[src/rtl/rl_fifo_pkg.sv]
// rtl/rl_fifo_pkg.sv - shared constants and helpers for the 1R1W FIFO controller
package rl_fifo_pkg;

   localparam int OB_DEPTH = 2;

   // Total words held: RAM depth plus the output buffer that hides RAM read latency.
   function automatic int fifo_capacity(input int abits);
      return (2 ** abits) + OB_DEPTH;
   endfunction

endpackage

[src/rtl/rl_fifo_ob.sv]
// rtl/rl_fifo_ob.sv - two-entry output buffer with RAM read-data bypass
module rl_fifo_ob
   import rl_fifo_pkg::*;
#(
   parameter int DBITS = 32
) (
   input  logic             clk,
   input  logic             rstn,
   input  logic             clr,
   input  logic             cap_valid,
   input  logic [DBITS-1:0] cap_data,
   output logic [DBITS-1:0] m_data,
   output logic             m_valid,
   input  logic             m_ready,
   output logic [1:0]       ob_cnt
);

   logic [DBITS-1:0] e0, e1;
   logic             pop;

   // With the buffer empty, a word arriving from the RAM is presented directly.
   assign m_valid = (ob_cnt != 2'd0) | cap_valid;
   assign m_data  = (ob_cnt != 2'd0) ? e0 : (cap_valid ? cap_data : '0);
   assign pop     = m_valid & m_ready;

   always_ff @(posedge clk) begin
      if (!rstn || clr) begin
         ob_cnt <= 2'd0;
         e0     <= '0;
         e1     <= '0;
      end else begin
         case (ob_cnt)
            2'd0: begin
               if (cap_valid && !pop) begin
                  e0     <= cap_data;
                  ob_cnt <= 2'd1;
               end
            end
            2'd1: begin
               if (pop && cap_valid) begin
                  e0 <= cap_data;
               end else if (pop) begin
                  ob_cnt <= 2'd0;
               end else if (cap_valid) begin
                  e1     <= cap_data;
                  ob_cnt <= 2'd2;
               end
            end
            default: begin
               if (pop) begin
                  e0 <= e1;
                  if (cap_valid) e1 <= cap_data;
                  else           ob_cnt <= 2'd1;
               end
            end
         endcase
      end
   end

endmodule

[src/rtl/rl_ram_1r1w.sv]
// rtl/rl_ram_1r1w.sv - one-read one-write RAM with registered read data
module rl_ram_1r1w #(
   parameter int ABITS      = 4,
   parameter int DBITS      = 32,
   parameter     TECHNOLOGY = "GENERIC"
) (
   input  logic                 clk,
   input  logic                 rstn,
   input  logic                 we,
   input  logic [ABITS-1:0]     waddr,
   input  logic [DBITS-1:0]     din,
   input  logic [DBITS/8-1:0]   be,
   input  logic                 re,
   input  logic [ABITS-1:0]     raddr,
   output logic [DBITS-1:0]     dout
);

   logic [DBITS-1:0] mem [2**ABITS];

   always_ff @(posedge clk) begin
      if (we) begin
         for (int b = 0; b < DBITS/8; b++) begin
            if (be[b]) mem[waddr][b*8 +: 8] <= din[b*8 +: 8];
         end
      end
   end

   // Hard macros have no output reset; only the generic model clears dout.
   always_ff @(posedge clk) begin
      if (!rstn && TECHNOLOGY == "GENERIC") dout <= '0;
      else if (re)                          dout <= mem[raddr];
   end

endmodule

[src/rtl/rl_fifo_1r1w_ctrl.sv]
// rtl/rl_fifo_1r1w_ctrl.sv - FWFT FIFO controller sequencing a 1R1W RAM with read prefetch
module rl_fifo_1r1w_ctrl
   import rl_fifo_pkg::*;
#(
   parameter int ABITS      = 4,
   parameter int DBITS      = 32,
   parameter int AFULL_LVL  = 2**ABITS,
   parameter int AEMPTY_LVL = 1,
   parameter     TECHNOLOGY = "GENERIC"
) (
   input  logic             clk,
   input  logic             rstn,
   input  logic             clr,
   input  logic [DBITS-1:0] s_data,
   input  logic             s_valid,
   output logic             s_ready,
   output logic [DBITS-1:0] m_data,
   output logic             m_valid,
   input  logic             m_ready,
   output logic [ABITS+1:0] count,
   output logic             empty,
   output logic             full,
   output logic             almost_full,
   output logic             almost_empty
);

   localparam int CW = ABITS + 2;
   localparam logic [CW-1:0] AF_L = CW'(AFULL_LVL);
   localparam logic [CW-1:0] AE_L = CW'(AEMPTY_LVL);

   logic [ABITS:0]   wptr, rptr, wptr_n, rptr_n, ram_cnt, ram_cnt_n;
   logic             rd_pend, re, we, push, pop;
   logic [1:0]       ob_cnt;
   logic [2:0]       ob_need;
   logic [CW-1:0]    count_n;
   logic [DBITS-1:0] ram_dout;

   assign push    = s_valid & s_ready;
   assign pop     = m_valid & m_ready;
   assign we      = push & rstn & ~clr;
   assign ram_cnt = wptr - rptr;

   // Buffer slots still claimed after this cycle; prefetch only while one is free.
   // ram_cnt uses the registered wptr, so a word is never read in its write cycle.
   assign ob_need = {1'b0, ob_cnt} + {2'b00, rd_pend} - {2'b00, pop};
   assign re      = !clr && (ram_cnt != '0) && (ob_need < 3'(OB_DEPTH));

   assign wptr_n    = wptr + {{ABITS{1'b0}}, push};
   assign rptr_n    = rptr + {{ABITS{1'b0}}, re};
   assign ram_cnt_n = wptr_n - rptr_n;
   assign count_n   = {1'b0, ram_cnt_n} + CW'(re) + CW'(ob_need);

   always_ff @(posedge clk) begin
      if (!rstn || clr) begin
         wptr         <= '0;
         rptr         <= '0;
         rd_pend      <= 1'b0;
         s_ready      <= 1'b1;
         count        <= '0;
         empty        <= 1'b1;
         full         <= 1'b0;
         almost_full  <= (AF_L == '0);
         almost_empty <= 1'b1;
      end else begin
         wptr         <= wptr_n;
         rptr         <= rptr_n;
         rd_pend      <= re;
         s_ready      <= !ram_cnt_n[ABITS];
         count        <= count_n;
         empty        <= (count_n == '0);
         full         <= ram_cnt_n[ABITS];
         almost_full  <= (count_n >= AF_L);
         almost_empty <= (count_n <= AE_L);
      end
   end

   rl_ram_1r1w #(
      .ABITS      (ABITS),
      .DBITS      (DBITS),
      .TECHNOLOGY (TECHNOLOGY)
   ) u_ram (
      .clk   (clk),
      .rstn  (rstn),
      .we    (we),
      .waddr (wptr[ABITS-1:0]),
      .din   (s_data),
      .be    ({(DBITS/8){1'b1}}),
      .re    (re),
      .raddr (rptr[ABITS-1:0]),
      .dout  (ram_dout)
   );

   rl_fifo_ob #(
      .DBITS (DBITS)
   ) u_ob (
      .clk       (clk),
      .rstn      (rstn),
      .clr       (clr),
      .cap_valid (rd_pend),
      .cap_data  (ram_dout),
      .m_data    (m_data),
      .m_valid   (m_valid),
      .m_ready   (m_ready),
      .ob_cnt    (ob_cnt)
   );

endmodule

[config.mk]
export PLATFORM = ihp-sg13g2
export DESIGN_NAME = rl_fifo_1r1w_ctrl
export DESIGN_NICKNAME = d
export VERILOG_FILES = /design/src/rtl/rl_fifo_pkg.sv /design/src/rtl/rl_fifo_ob.sv /design/src/rtl/rl_ram_1r1w.sv /design/src/rtl/rl_fifo_1r1w_ctrl.sv
export SDC_FILE = /design/constraint.sdc
export NUM_CORES = 1
export LEC_CHECK = 0
export CORE_MARGIN = 25
export CORE_UTILIZATION = 56
export CTS_CLUSTER_DIAMETER = 150
export CTS_CLUSTER_SIZE = 5
export DETAILED_ROUTE_END_ITERATION = 12
export DONT_BUFFER_PORTS = 1
export GPL_TIMING_DRIVEN = 0
export HOLD_SLACK_MARGIN = 0.1
export PLACE_DENSITY = 0.78
export SLEW_MARGIN = 20
export SYNTH_ARGS = -nofsm -noshare
export SYNTH_HDL_FRONTEND = slang
export SYNTH_SLANG_ARGS = --single-unit
[constraint.sdc]
create_clock -name clk -period 2.6 [get_ports clk]
set_clock_uncertainty 0.2 [all_clocks]
set_input_delay 0.78 -clock clk [delete_from_list [all_inputs] [get_ports clk]]
set_output_delay 0.78 -clock clk [all_outputs]
set_load 0.01 [all_outputs]
# After elaboration in Yosys (flattened, before gate mapping)
# Memories as Yosys holds them, arrays and structs flattened. A register that Yosys moved wholly into a read port is not among the register bits.
# Index checks and enable logic that the tools add are counted.
[totals]
latch_bits = 0
mem_bits_rw = 512
mem_count = 1
output_inout_bits = 44
register_bits = 88
input_bits = 37
romBits = 0
[mem_list]
columns = ["memory", "depth", "width", "rd", "rd_ports_with_merged_regs", "wr", "line_no", "source"]
rows = [
  ["u_ram.mem", 16, 32, 1, 1, 1, "rl_ram_1r1w.sv:18", "logic [DBITS-1:0] mem [2**ABITS];"],
]
[classes]
mul = 0
mux = 20
div_mod_pow = 0
order_cmp = 3
n_eq_ne = 7
n_reduce_logical = 19
n_bitwise = 7
shift = 0
add_sub_neg = 8
[ops]
columns = ["operator", "count"]
rows = [
  ["$mux W32", 9],
  ["$pmux W32 S2", 2],
  ["$mux W2", 6],
  ["$add A5 B1 Y5", 2],
  ["$sub A5 B5 Y5", 2],
  ["$add A5 B1 Y6", 1],
  ["$add A6 B3 Y6", 1],
  ["$ge A6 B5 Y1 const B", 1],
  ["$le A6 B1 Y1 const B", 1],
  ["$logic_not A6 Y1", 1],
  ["$logic_not A1 Y1", 5],
  ["$reduce_and A5 Y1", 1],
  ["$reduce_bool A5 Y1", 1],
  ["$and A1 B1 Y1", 4],
  ["$logic_and A1 B1 Y1", 4],
  ["$ne A2 B1 Y1 const B", 2],
  ["$ne A2 B2 Y1 const B", 2],
  ["$pmux W2 S2", 1],
  ["$reduce_and A4 Y1", 1],
  ["$reduce_bool A2 Y1", 2],
  ["$add A2 B1 Y3", 1],
  ["$lt A3 B2 Y1 const B", 1],
  ["$ne A3 B1 Y1 const B", 1],
  ["$ne A3 B3 Y1 const B", 1],
  ["other kinds (9)", 11],
]

# Depth between registers and ports, before layout
# Gate-level depths: netlist (run 1).
[logic_depth]
depth_word = 11
depth_mapped = 17
depth_no_buf = 10

# Modules after synthesis
# A second synthesis (run 1) with hierarchy kept.
[unflattened]
hier_cells = 2718
hier_area_um2 = 58125.1
[by_module_without_submodules]
columns = ["module", "area_each_um2", "instances", "seq_area_each_um2", "cells_per_inst"]
rows = [
  ["rl_ram_1r1w", 48011.8, 1, 26649.9, 2077],
  ["rl_fifo_ob", 7333.7, 1, 3233.3, 452],
  ["rl_fifo_1r1w_ctrl", 2779.5, 1, 1077.8, 189],
]

# Least setup slack after synthesis (run 1)
# Ideal clock, no wire load.
[synth_timing]
path_kind = "input port to flip-flop"
startpoint = "in m_ready"
endpoint = "reg almost_empty"
setup_slack_ns = -0.063
t_arrival_ns = 2.347
path_stages = 17
required_ns = 2.284
setup_ns = 0.116
n_path_buf = 7
path_cell_list = "buf_8 nand2b_1 buf_2 nand2_1 a221oi_1 buf_2 buf_8 a21oi_2 o21ai_1 nand4_1 buf_4 o21ai_1 buf_8 o21ai_1 mux2_1 buf_8 and2_1"
[synth_via]
elab_chain_cells = 9
[synth_lines]
columns = ["item", "line_no", "source"]
rows = [
  ["start: declaration", "rl_fifo_1r1w_ctrl.sv:19", "input logic m_ready,"],
  ["$and A1 B1 Y1 (*)", "rl_fifo_1r1w_ctrl.sv:39", "assign pop = m_valid & m_ready;"],
  ["$sub A3 B1 Y3 (*)", "rl_fifo_1r1w_ctrl.sv:45", "assign ob_need = {1'b0, ob_cnt} + {2'b00, rd_pend} - {2'b00, pop};"],
  ["$lt A3 B2 Y1", "rl_fifo_1r1w_ctrl.sv:46", "assign re = !clr && (ram_cnt != '0) && (ob_need < 3'(OB_DEPTH));"],
  ["$logic_and A1 B1 Y1", "rl_fifo_1r1w_ctrl.sv:46", ""],
  ["$add A5 B1 Y5", "rl_fifo_1r1w_ctrl.sv:49", "assign rptr_n = rptr + {{ABITS{1'b0}}, re};"],
  ["$sub A5 B5 Y5", "rl_fifo_1r1w_ctrl.sv:50", "assign ram_cnt_n = wptr_n - rptr_n;"],
  ["$add A5 B1 Y6", "rl_fifo_1r1w_ctrl.sv:51", "assign count_n = {1'b0, ram_cnt_n} + CW'(re) + CW'(ob_need);"],
  ["$add A6 B3 Y6 (*)", "rl_fifo_1r1w_ctrl.sv:51", ""],
  ["$le A6 B1 Y1 (*)", "rl_fifo_1r1w_ctrl.sv:73", "almost_empty <= (count_n <= AE_L);"],
  ["end signal: assignment", "rl_fifo_1r1w_ctrl.sv:73", ""],
  ["end: declaration", "rl_fifo_1r1w_ctrl.sv:24", "output logic almost_empty"],
]
# Mark *: on every way between the ends. The rest lies on a longest branch, timed or not.
# A chain may end at the register's enable or synchronous reset.

# Final worst setup path (run 1)
[layout_timing]
startpoint = "in rstn"
endpoint = "mem u_ram.mem[13][24]"
[layout_via]
elab_chain_cells = 4
[layout_lines]
columns = ["item", "line_no", "source"]
rows = [
  ["start: declaration", "rl_fifo_1r1w_ctrl.sv:12", "input logic rstn,"],
  ["$and A1 B1 Y1 (2 in a row)", "rl_fifo_1r1w_ctrl.sv:40", "assign we = push & rstn & ~clr;"],
  ["$mux W1", "rl_ram_1r1w.sv:21", "if (we) begin"],
  ["$mux W1 (not written as such)", "rl_ram_1r1w.sv:23", "if (be[b]) mem[waddr][b*8 +: 8] <= din[b*8 +: 8];"],
  ["end: declaration", "rl_ram_1r1w.sv:18", ""],
]
# No other way between the ends.

==> key figures, run 1 <==
Outcome
  – Outcome: finished with violations
  – Failing checks: max-fanout violations

Yosys
  – Post-synth top flop: dfrbpq_1
  – Synth Warn #: 1
  – Distinct cells, synth: 38
  – Post-synthesis cell area: 54100 um^2
  – Syn Inst Count: between 2000 and 2500
  – Average cell area after synthesis: between 20 and 25 um^2
  – Flop and latch count out of synthesis: 632
  – Sequential area share after synthesis: 57.2%

Place
  – Pre-CTS setup slack: -0.707 ns
  – Routability cong.: a little under 0.5
  – Placed cell areas: 59900 um^2
  – Post-DP HPWL: between 80000 and 90000 um
  – Placed Cells: 2971
  – PortBufs: 0

Global routing
  – Vias in the first global route: approximately 21000
  – Initial antenna violation count: 0
  – GR Util All Layers: 11.6%
  – Pin count of the biggest net entering global routing: 17
  – GRT overflow: 0
  – Global-route wire length before repair: 172000 um

Timing
  – Final worst path period need: 2.55 ns
  – Tightest Pin Transition: around 0.58 ns
  – Post-route setup slack: 0.0475 ns
  – Slew Viols, Final: 0
  – Fmax: 392 MHz
  – Final hold violation count: 0
  – Period Utilization, post-route: 98.2%
  – Max-fanout violation count: 1
  – Setup violators final: 0
  – Slew margin rel.: 76.8%
  – RSZ-0062 raised after global routing: no

Final layout
  – Most frequent cells in the layout: 632 x tiehi, 631 x dfrbpq_1, 548 x mux2_1
  – Fin cells: 3167
  – Design area: 68400 um^2
  – Synthesis-to-finish area growth: 26.5%
  – Register area: approximately 31000 um^2
  – Commonest non-fill, non-tap cell in the layout: tiehi
  – Fill cells: 3600
  – Fraction of layout cells with a size suffix above 1: 8.53%
  – Final net count: 3203
  – Area occupied by multi-input gates: about 21000 um^2

Setup path
  – Crit path from: rstn
  – Setup CP Type: in2reg
  – WP data required: 2.67 ns
  – Crit start category: primary input
  – Largest fanout on the critical path: 8
  – Worst EP arrival: 2.62 ns
  – Critical R2R Launch: rptr[2]$_SDFF_PP0_
  – Critical Path End Type: register

Clock network
  – Clk sinks: 632
  – Clk buf depth: 4
  – CTS tree: built
  – H-Tree Depth: 5
  – CTS root buf: buf_16
  – Cts bufs inserted: 176
  – Clock Latency Late Sink: 0.40 ns
  – Clock-pin slew on the worst setup and hold paths: 0.02 ns

Drt
  – Initial DRC count: 1049
  – DR WL/cell: about 37 um
  – DR vias/cell: between 6 and 7
  – DR pass1 iterations: 5
  – Detail Route Antenna Nets: 0
  – # DRC: 0
  – Final WL: approximately 120000 um
  – Vias: roughly 20000

Power
  – Logic gate share of total power: 3.5%
  – P_sw: 0.00439 W
  – Sw frac: 15.5%
  – Total Power Consumption: 0.0284 W
  – Peak VDD IR: 9370 uV
  – Sequential power share: 48.3%
  – Leak pwr: around 2200 nW
  – Power Density: 414 nW/um^2
  – Clk pwr share: 48.2%
  – Internal power: 0.0240 W

Die
  – # Taps: 0
  – I/O pin cnt: a little over 80
  – # rows: 81
  – Chip height: between 300 and 400 um
  – CORE AREA: 94900 um^2
  – Initial Util: 57.0%
  – Die Area: 130000 um^2
  – Die X: 361 um

Run
  – Max-cap violations: 0

Hold path
  – Hold Crit Class: reg2reg
  – HP Start: u_ob.e1[17]$_SDFFE_PP0P_
==> sequential cells by signal (all words and copies together), names as in the netlist <==
signal	count
almost_empty	1
almost_full	1
count	6
empty	1
full	1
rd_pend	1
rptr	5
s_ready	1
u_ob.e0	32
u_ob.e1	32
u_ob.ob_cnt	2
u_ram.dout	32
u_ram.mem	512
wptr	5
==> worst max-delay path, cell delays in order <==
cell,delay (ns)
buf_1,0.19
nor2b_1,0.15
buf_1,0.16
nand4_1,0.14
buf_1,0.13
nor2_1,0.06
buf_1,0.21
buf_1,0.21
buf_1,0.33
mux2_1,0.24
==> final timing paths <==
check | cells past startpoint | to | slack, ns
max | 10 | u_ram.mem[13][24]$_DFFE_PP_ | 0.05
min | 2 | u_ob.e1[17]$_SDFFE_PP0P_ | 0.10
max reg2reg | 8 | u_ram.dout[27]$_SDFFE_PN0P_ | 0.13
min reg2reg | 2 | u_ob.e1[17]$_SDFFE_PP0P_ | 0.10
==> cells in the mapped netlist, types with 2 or more instances <==
cell        n  share of area [%]
nand2b_1    8               0.13
nor2_1     97                1.3
dfrbpq_1  632                 57
a21oi_1   107                1.8
nor2_2      3              0.060
o21ai_1    49               0.82
buf_1     223                3.0
nand3_1    46               0.77
and4_1      2              0.054
buf_4       3              0.081
buf_2      15               0.25
and2_1     73                1.2
nor2b_1     5              0.084
or2_1       2              0.034
xor2_1     11               0.30
mux4_1    160                 11
nor3_1      5              0.084
a21o_1      4              0.094
or3_1       2              0.047
nand2_1    87                1.2
xnor2_1    15               0.40
nand4_1     7               0.14
a221oi_1    2              0.054
inv_1      41               0.41
mux2_1    548                 18
and3_1      3              0.070
buf_8       6               0.26
a22oi_1     9               0.18
==> cells by family (layout without fill, tap and decap cells) <==
group / after synthesis / count (layout) / share of synthesized area, %
AND/OR/NAND/NOR: 346 / 346 / 5.31
buffers and inverters: 290 / 650 / 4.10
other: 1 / 633 / 0.0134
flip-flops: 632 / 632 / 57.2
AO/OA/AOI/OAI: 172 / 172 / 2.97
multiplexers: 708 / 708 / 29.7
XOR/XNOR: 26 / 26 / 0.698
==> cell type report <==
class / count / area share [%]
flip-flops and latches: 632 / 45.3
repair buffers: 184 / 2.34
multi-input cells: 1252 / 30.6
clock buffers: 178 / 11.8
diodes: 1 / 0.00796
tie cells: 632 / 6.70
plain buffers: 246 / 2.98
inverters: 42 / 0.337
==> per-stage QoR <==
| stage | utilization [%] | hold slack, ns | setup TNS (ns) |
|---|---|---|---|
| final | 72.1 | 0.101 | 0 |
| after global routing | 72.1 | 0.117 | 0 |
| after floorplan | - | 0.0766 | -0.0355 |
| after CTS | 71.8 | 0.102 | 0 |
| after global placement | 61.8 | 0.0853 | -56.92 |
| after detailed placement | 63.1 | 0.0878 | -102.33 |
==> what timing repair did <==
item                       4_1_cts  5_1_grt
setup buffers                    1       10
hold endpoints to repair         7        0
gates cloned                     0        0
gates resized for setup         30       49
setup endpoints to repair       65      173
pin swaps                        3       13
hold buffers                     7        0
==> power by group through the flow <==
stage / Sequential, W / Combinational (W) / Clock (W)
2_1_floorplan: 0.0137 / 0.000700 / 0
3_3_place_gp: 0.0138 / 0.000898 / 0
3_5_place_dp: 0.0138 / 0.000947 / 0
4_1_cts: 0.0137 / 0.000961 / 0.0137
5_1_grt: 0.0137 / 0.00107 / 0.0141
6_report: 0.0137 / 0.000988 / 0.0137
==> layer usage <==
layer / global-route usage [%] / vias up / routed length [um]
Metal1: - / 9815 / -
Metal2: 28.0 / 9538 / 60700
Metal3: 18.7 / 598 / 52300
Metal4: 0.763 / 17 / 5060
Metal5: 0.0466 / - / 161
Power figures use the tool's default switching activity.
==> run 2: changes to the inputs <==
--- a/config.mk
+++ b/config.mk
@@ -6,14 +6,14 @@
 export NUM_CORES = 1
 export LEC_CHECK = 0
 export CORE_MARGIN = 25
-export CORE_UTILIZATION = 56
+export CORE_UTILIZATION = 58
 export CTS_CLUSTER_DIAMETER = 150
 export CTS_CLUSTER_SIZE = 5
 export DETAILED_ROUTE_END_ITERATION = 12
 export DONT_BUFFER_PORTS = 1
 export GPL_TIMING_DRIVEN = 0
 export HOLD_SLACK_MARGIN = 0.1
-export PLACE_DENSITY = 0.78
+export PLACE_DENSITY = 0.77
 export SLEW_MARGIN = 20
 export SYNTH_ARGS = -nofsm -noshare
 export SYNTH_HDL_FRONTEND = slang
==> constraint.sdc (replaced) <==
create_clock -name clk -period 3 [get_ports clk]
set_clock_uncertainty 0.2 [all_clocks]
set_input_delay 0.9 -clock clk [delete_from_list [all_inputs] [get_ports clk]]
set_output_delay 0.9 -clock clk [all_outputs]
set_load 0.01 [all_outputs]
==> key figures, run 2 (synthesis gave the netlist of run 1 again) <==
Outcome
  – Outcome: finished with violations
  – Failing checks: max-fanout violations

Final layout
  – Largest register FFs: 512 (unchanged)
  – Largest Register: u_ram.mem
  – Final net count: 3195 (-0.25%)
  – Fraction of layout cells with a size suffix above 1: 7.00% (-1.5 points)
  – Most frequent cells in the layout: 632 x dfrbpq_1, 632 x tiehi, 548 x mux2_1
  – Synthesis-to-finish area growth: 25.9%

Global routing
  – GR Util All Layers: 12.1% (+0.45 points)
  – Vias in the first global route: 20700 (-0.043%)
  – Pin count of the biggest net entering global routing: 17 (unchanged)
  – Global-route wire length before repair: 171000 um (-0.68%)
  – GRT overflow: 0 (unchanged)
  – Initial antenna violation count: 1 (+1)

Hold path
  – Hold Crit Depth: 2 (unchanged)
  – HP Start: u_ob.e0[13]$_SDFFE_PP0P_
  – Hold endpoint: u_ob.e0[13]$_SDFFE_PP0P_
  – Hold Crit Class: reg2reg

Timing
  – Max-fanout violation count: 1 (unchanged)
  – Slew margin rel.: 74.0% (-2.8 points)
  – Final worst path period need: around 2.9 ns
  – Final hold violation count: 0 (unchanged)
  – RSZ-0062 raised after global routing: no
  – Post-route setup slack: 0.0878 ns (+0.0404 ns)
  – Slew Viols, Final: 0 (unchanged)
  – Tightest Pin Transition: 0.652 ns (+0.0693 ns)
  – Period Utilization, post-route: 97.1%
  – Hold Slack: 0.101 ns (+0.000619 ns)
  – Fmax: 343 MHz
  – Setup violators final: 0 (unchanged)
  – Setup TNS: 0 ns (unchanged)

Drt
  – # DRC: 0 (unchanged)
  – Final WL: 118000 um (about the same)
  – DR pass1 iterations: 6 (+1)
  – Vias: 19800 (-0.62%)
  – Detail Route Antenna Nets: 0 (unchanged)
  – DR vias/cell: 6.28 (-0.36%)
  – Metal4 Wirelength: 3470 um (-31%)
  – Initial DRC count: 1221 (+16%)
  – DR WL Metal3: 51700 um (-1.1%)
  – Wire length on Metal2: 62900 um (+3.6%)
  – DR WL/cell: 37.4 um (+0.17%)

Die
  – Die Area: 126000 um^2 (-3.0%)
  – Initial Util: 58.7% (+1.7 points)
  – # rows: 80 (-1.2%)
  – I/O pin cnt: 81 (unchanged)
  – Chip height: 355 um (-1.5%)
  – # Taps: 0 (unchanged)
  – CORE AREA: 92200 um^2 (-2.9%)
  – Die X: 355 um (-1.5%)

Setup path
  – Sum of buffers and inverters on the critical path: 8 (+2)
  – Setup CP Type: in2reg
  – Crit start category: primary input
  – Worst Reg-to-Reg Cells: 9 (+1)
  – Worst EP arrival: 2.99 ns (+0.37 ns)
  – Most frequent CP cell: buf_8
  – R2R setup slack: 0.14 ns (about the same)
  – R2r endpoint: u_ram.dout[24]$_SDFFE_PN0P_
  – CP top delay family: buffers and inverters
  – Cells along the critical path: buf_8 > nor2b_1 > o21ai_1 > a221oi_1 > buf_2 > buf_8 > buf_2 > buf_8 > buf_1 > nand4_1 > xor2_1 > xor2_1 > and2_1 > inv_1 > mux2_1 > buf_8 > and2_1
  – Slowest Stage Delay on Critical Path: 0.21 ns (-0.12 ns)
  – Critical R2R Launch: rptr[2]$_SDFF_PP0_
  – WP data required: 3.08 ns (+0.41 ns)
  – Slowest CP cell: xor2_1
  – Critical Path End Type: register
  – Largest fanout on the critical path: 8 (unchanged)

Clock network
  – Post-CTS setup buffer count: 0 (-1)
  – H-Tree Depth: 5 (unchanged)
  – Cts bufs inserted: 176 (unchanged)
  – Clock Latency Late Sink: 0.39 ns (about the same)
  – CTS root buf: buf_16
  – Clk sinks: 632 (unchanged)
  – CTS tree: built
  – Clk buf depth: 4 (unchanged)
  – Clock-pin slew on the worst setup and hold paths: 0.02 ns (about the same)

Place
  – Routability cong.: 0.494 (+1.0%)
  – Post-DP HPWL: 86400 um (+0.33%)
  – Pre-CTS setup slack: -0.380 ns (+0.327 ns)
  – PortBufs: 0 (unchanged)

Power
  – Peak VDD IR: 5140 uV (-45%)
  – Leak pwr: 2070 nW (-7.7%)
  – Power Density: 361 nW/um^2 (-13%)

Run
  – Max-cap violations: 0 (unchanged)
## run 2: cell count changes in the layout (fill, tap and decap cells not counted), moves of 2 or more
cell | before | now
a21oi_1 | 105 | 107
a21oi_2 | 3 | 1
buf_1 | 346 | 379
buf_8 | 14 | 8
buf_4 | 10 | 6
buf_2 | 52 | 21
## run 2: metrics by stage
step | power [W] | cell area, um^2 | utilization (%) | instances
after floorplan | 0.0125 | 58700 | - | 2806
after global routing | 0.0250 | 68100 | 73.9 | 3158
final | 0.0246 | 68100 | 73.9 | 3159
after CTS | 0.0246 | 68100 | 73.8 | 3157
after global placement | 0.0127 | 58700 | 63.6 | 2806
after detailed placement | 0.0128 | 59900 | 64.9 | 2971
## run 2: layout make-up
cell class,instances,area [um^2]
Tie cell,632,4590
Inverter,42,230
Clock buffer,178,8050
Fill cell,3478,24100
Multi-Input combinational cell,1252,20900
Timing Repair Buffer,174,1360
Sequential cell,632,31000
Buffer,248,2000
Antenna cell,1,5.44
## run 2: per-layer routing
layer / GRT usage, % / part of all wire [%]
Metal5: 0 / 0.026
Metal3: 19.3 / 44
Metal4: 0.236 / 2.9
Metal2: 29.8 / 53
## run 2: timing repair
action	in CTS	in global routing
endpoints found under the hold margin	8	0
pin swaps	1	2
hold buffers	8	0
endpoints found under the setup margin	28	31
resized for setup	5	9
## run 2: how the worst max path moves through the flow
stage | endpoint | slack, ns | cells past startpoint | startpoint
after floorplan | almost_empty$_SDFF_PP1_ | 0.22 | 17 | m_ready
after global placement | almost_empty$_SDFF_PP1_ | 0.05 | 16 | m_ready
after detailed placement | count[4]$_SDFF_PP0_ | -0.38 | 17 | m_ready
after CTS | m_data[23] | 0.03 | 11 | u_ob.ob_cnt[1]$_SDFFE_PP0P_
after global routing | m_data[21] | 0.009 | 10 | u_ob.ob_cnt[1]$_SDFFE_PP0P_
final | almost_empty$_SDFF_PP1_ | 0.09 | 17 | m_ready
## run 2: power breakdown
group / total (W) / switching (W) / internal, W
Clock: 0.0118 / 0.00326 / 0.00858
Combinational: 0.000854 / 0.000442 / 0.000412
Sequential: 0.0119 / 0.000104 / 0.0118
## run 2: worst register-to-register path: stages, from the launching register on
cell and delay, ns:
dfrbpq_1 0.17, buf_2 0.15, buf_1 0.25, buf_1 0.44, buf_1 0.32, buf_1 0.45, mux4_1 0.25, mux4_1 0.29
mux2_1 0.15, and2_1 0.07
==> run 3: changes to the inputs <==
--- a/config.mk
+++ b/config.mk
@@ -5,15 +5,18 @@
 export SDC_FILE = /design/constraint.sdc
 export NUM_CORES = 1
 export LEC_CHECK = 0
+export CELL_PAD_IN_SITES_DETAIL_PLACEMENT = 1
+export CELL_PAD_IN_SITES_GLOBAL_PLACEMENT = 2
 export CORE_MARGIN = 25
-export CORE_UTILIZATION = 58
+export CORE_UTILIZATION = 51
 export CTS_CLUSTER_DIAMETER = 150
 export CTS_CLUSTER_SIZE = 5
 export DETAILED_ROUTE_END_ITERATION = 12
 export DONT_BUFFER_PORTS = 1
 export GPL_TIMING_DRIVEN = 0
 export HOLD_SLACK_MARGIN = 0.1
-export PLACE_DENSITY = 0.77
+export PLACE_DENSITY_LB_ADDON = 0.1
+export RECOVER_POWER = 100
 export SLEW_MARGIN = 20
 export SYNTH_ARGS = -nofsm -noshare
 export SYNTH_HDL_FRONTEND = slang
==> key figures, run 3 (synthesis gave the netlist of run 1 again) <==
Drt
  – Detail Route Antenna Nets: 0 (unchanged)
  – DR vias/cell: 6.15 (-2.1%)
  – # DRC: 0 (unchanged)
  – DR pass1 iterations: 5 (-1)
  – Initial DRC count: 954 (-22%)
  – DR WL/cell: 40.5 um (+8.2%)
  – Final WL: 128000 um (+8.0%)
  – Vias: 19400 (-2.3%)

Timing
  – Final hold violation count: 0 (unchanged)
  – Setup violators final: 0 (unchanged)
  – Slew Viols, Final: 0 (unchanged)
  – Tightest Pin Transition: 0.672 ns (+0.0202 ns)
  – Max-fanout violation count: 1 (unchanged)
  – Period Utilization, post-route: 95.8% (-1.2 points)
  – Hold Slack: 0.0998 ns (-0.00159 ns)
  – RSZ-0062 raised after global routing: no
  – Slew margin rel.: 73.2% (-0.80 points)
  – Post-route setup slack: 0.125 ns (+0.0370 ns)
  – Final worst path period need: 2.88 ns (-0.0370 ns)
  – Fmax: 348 MHz (+1.3%)

Setup path
  – Slowest Stage Delay on Critical Path: 0.23 ns (+0.02 ns)
  – WP data required: 3.07 ns (about the same)
  – Crit start category: primary input
  – Worst EP arrival: 2.95 ns (-0.04 ns)
  – Critical Path End Type: register
  – Setup CP Type: in2reg
  – Critical R2R Launch: rptr[2]$_SDFF_PP0_
  – Largest fanout on the critical path: 8 (unchanged)
  – Most frequent CP cell: buf_1
  – CP top delay family: buffers and inverters
  – Sum of buffers and inverters on the critical path: 7 (-1)
  – Cells along the critical path: buf_8 > nor2b_1 > o21ai_1 > a221oi_1 > buf_1 > buf_1 > buf_2 > buf_8 > buf_2 > a21oi_1 > or4_1 > o21ai_1 > mux2_1 > buf_1 > or3_1 > nand3_1 > mux2_1
  – Crit path from: m_ready
  – Slowest CP cell: or4_1

Global routing
  – GR Util All Layers: 11.7% (-0.40 points)
  – GRT overflow: 0 (unchanged)
  – Global-route wire length before repair: 185000 um (+7.7%)
  – Initial antenna violation count: 0 (-1)
  – Pin count of the biggest net entering global routing: 17 (unchanged)
  – Vias in the first global route: 21100 (+2.1%)

Final layout
  – Final net count: 3190 (-0.16%)
  – Register area: 31000 um^2 (unchanged)
  – Area occupied by multi-input gates: 20900 um^2 (about the same)
  – Fill cells: 5600 (+61%)
  – Diodes inserted: 0 (-1)
  – Fraction of layout cells with a size suffix above 1: 6.63% (-0.37 points)
  – Largest Register: u_ram.mem
  – Synthesis-to-finish area growth: 25.6%
  – Most frequent cells in the layout: 632 x dfrbpq_1, 632 x tiehi, 548 x mux2_1
  – Largest register FFs: 512 (unchanged)

Clock network
  – CTS root buf: buf_16
  – Post-CTS setup buffer count: 0 (unchanged)
  – Clock-pin slew on the worst setup and hold paths: 0.02 ns (about the same)
  – H-Tree Depth: 5 (unchanged)
  – Clk sinks: 632 (unchanged)
  – Cts bufs inserted: 176 (unchanged)
  – CTS tree: built
  – Clock Latency Late Sink: 0.40 ns (about the same)
  – Clk buf depth: 4 (unchanged)

Run
  – Max-cap violations: 0 (unchanged)

Place
  – Routability cong.: 0.479 (-3.0%)
  – Pre-CTS setup slack: -0.408 ns (-0.0281 ns)
  – Post-DP HPWL: 94200 um (+9.1%)
  – PortBufs: 0 (unchanged)

Power
  – Power Density: 363 nW/um^2 (+0.49%)
  – Leak pwr: 2510 nW (+21%)
  – Total Power Consumption: 0.0246 W (+0.26%)
  – Peak VDD IR: 8410 uV (+64%)

Die
  – I/O pin cnt: 81 (unchanged)
  – # rows: 85 (+6.3%)
  – # Taps: 0 (unchanged)
  – Die Area: 141000 um^2 (+12%)
  – Chip height: 376 um (+5.7%)
  – CORE AREA: 104000 um^2 (+13%)
  – Initial Util: 51.8% (-6.9 points)
  – Die X: 376 um (+5.7%)

Hold path
  – Hold Crit Class: reg2reg
  – HP Start: u_ob.e0[24]$_SDFFE_PP0P_

Outcome
  – Failing checks: max-fanout violations
  – Outcome: finished with violations
-- run 3: changes by cell type in the layout (fill, tap and decap cells not counted), sizes merged --
cell / before / now
dlygate4sd3: 8 / 4
buf: 592 / 591
antennanp: 1 / 0
-- run 3: path summary, 6_finish.rpt --
check	to	slack [ns]	cells past startpoint
setup / recovery	count[4]$_SDFF_PP0_	0.12	17
hold / removal	u_ob.e0[24]$_SDFFE_PP0P_	0.1	2
hold reg to reg	u_ob.e0[24]$_SDFFE_PP0P_	0.1	2
setup reg to reg	u_ram.dout[24]$_SDFFE_PN0P_	0.23	9
-- run 3: routing by layer --
metal   routed length (um)  global-route usage, %
Metal5                 139                 0.0431
Metal4                2190                  0.280
Metal3               54900                   18.1
Metal2               70400                   29.4
-- run 3: area by class of cell --
type,count,area share [%]
sequential,632,45.6
tie,632,6.75
buffer,247,2.84
multi-input combinational,1252,30.7
timing repair buffer,170,1.91
inverter,42,0.339
clock buffer,178,11.9
-- run 3: worst min-delay path, stage by stage (launching register included) --
cell      delay [ns]
dfrbpq_1        0.17
a21oi_1         0.07
nor2_1          0.03
-- run 3: power breakdown --
group / internal, W / switching (W)
Combinational: 0.000409 / 0.000455
Clock: 0.00858 / 0.00331
Sequential: 0.0118 / 0.000105
-- run 3: what timing repair did --
item,in CTS,in global routing
setup endpoints to repair,27,34
resized for setup,7,5
hold endpoints to repair,4,0
pin swaps,0,0
hold buffers,4,0
-- run 3: metrics by stage --
step	instances	setup TNS, ns	utilization, %	instance area [um^2]
3_5_place_dp	2972	-18.66	57.3	59900
6_report	3153	0	65.1	67900
3_3_place_gp	2806	0	56.2	58700
4_1_cts	3153	0	65.1	68000
2_1_floorplan	2806	0	-	58700
5_1_grt	3153	0	65.1	67900
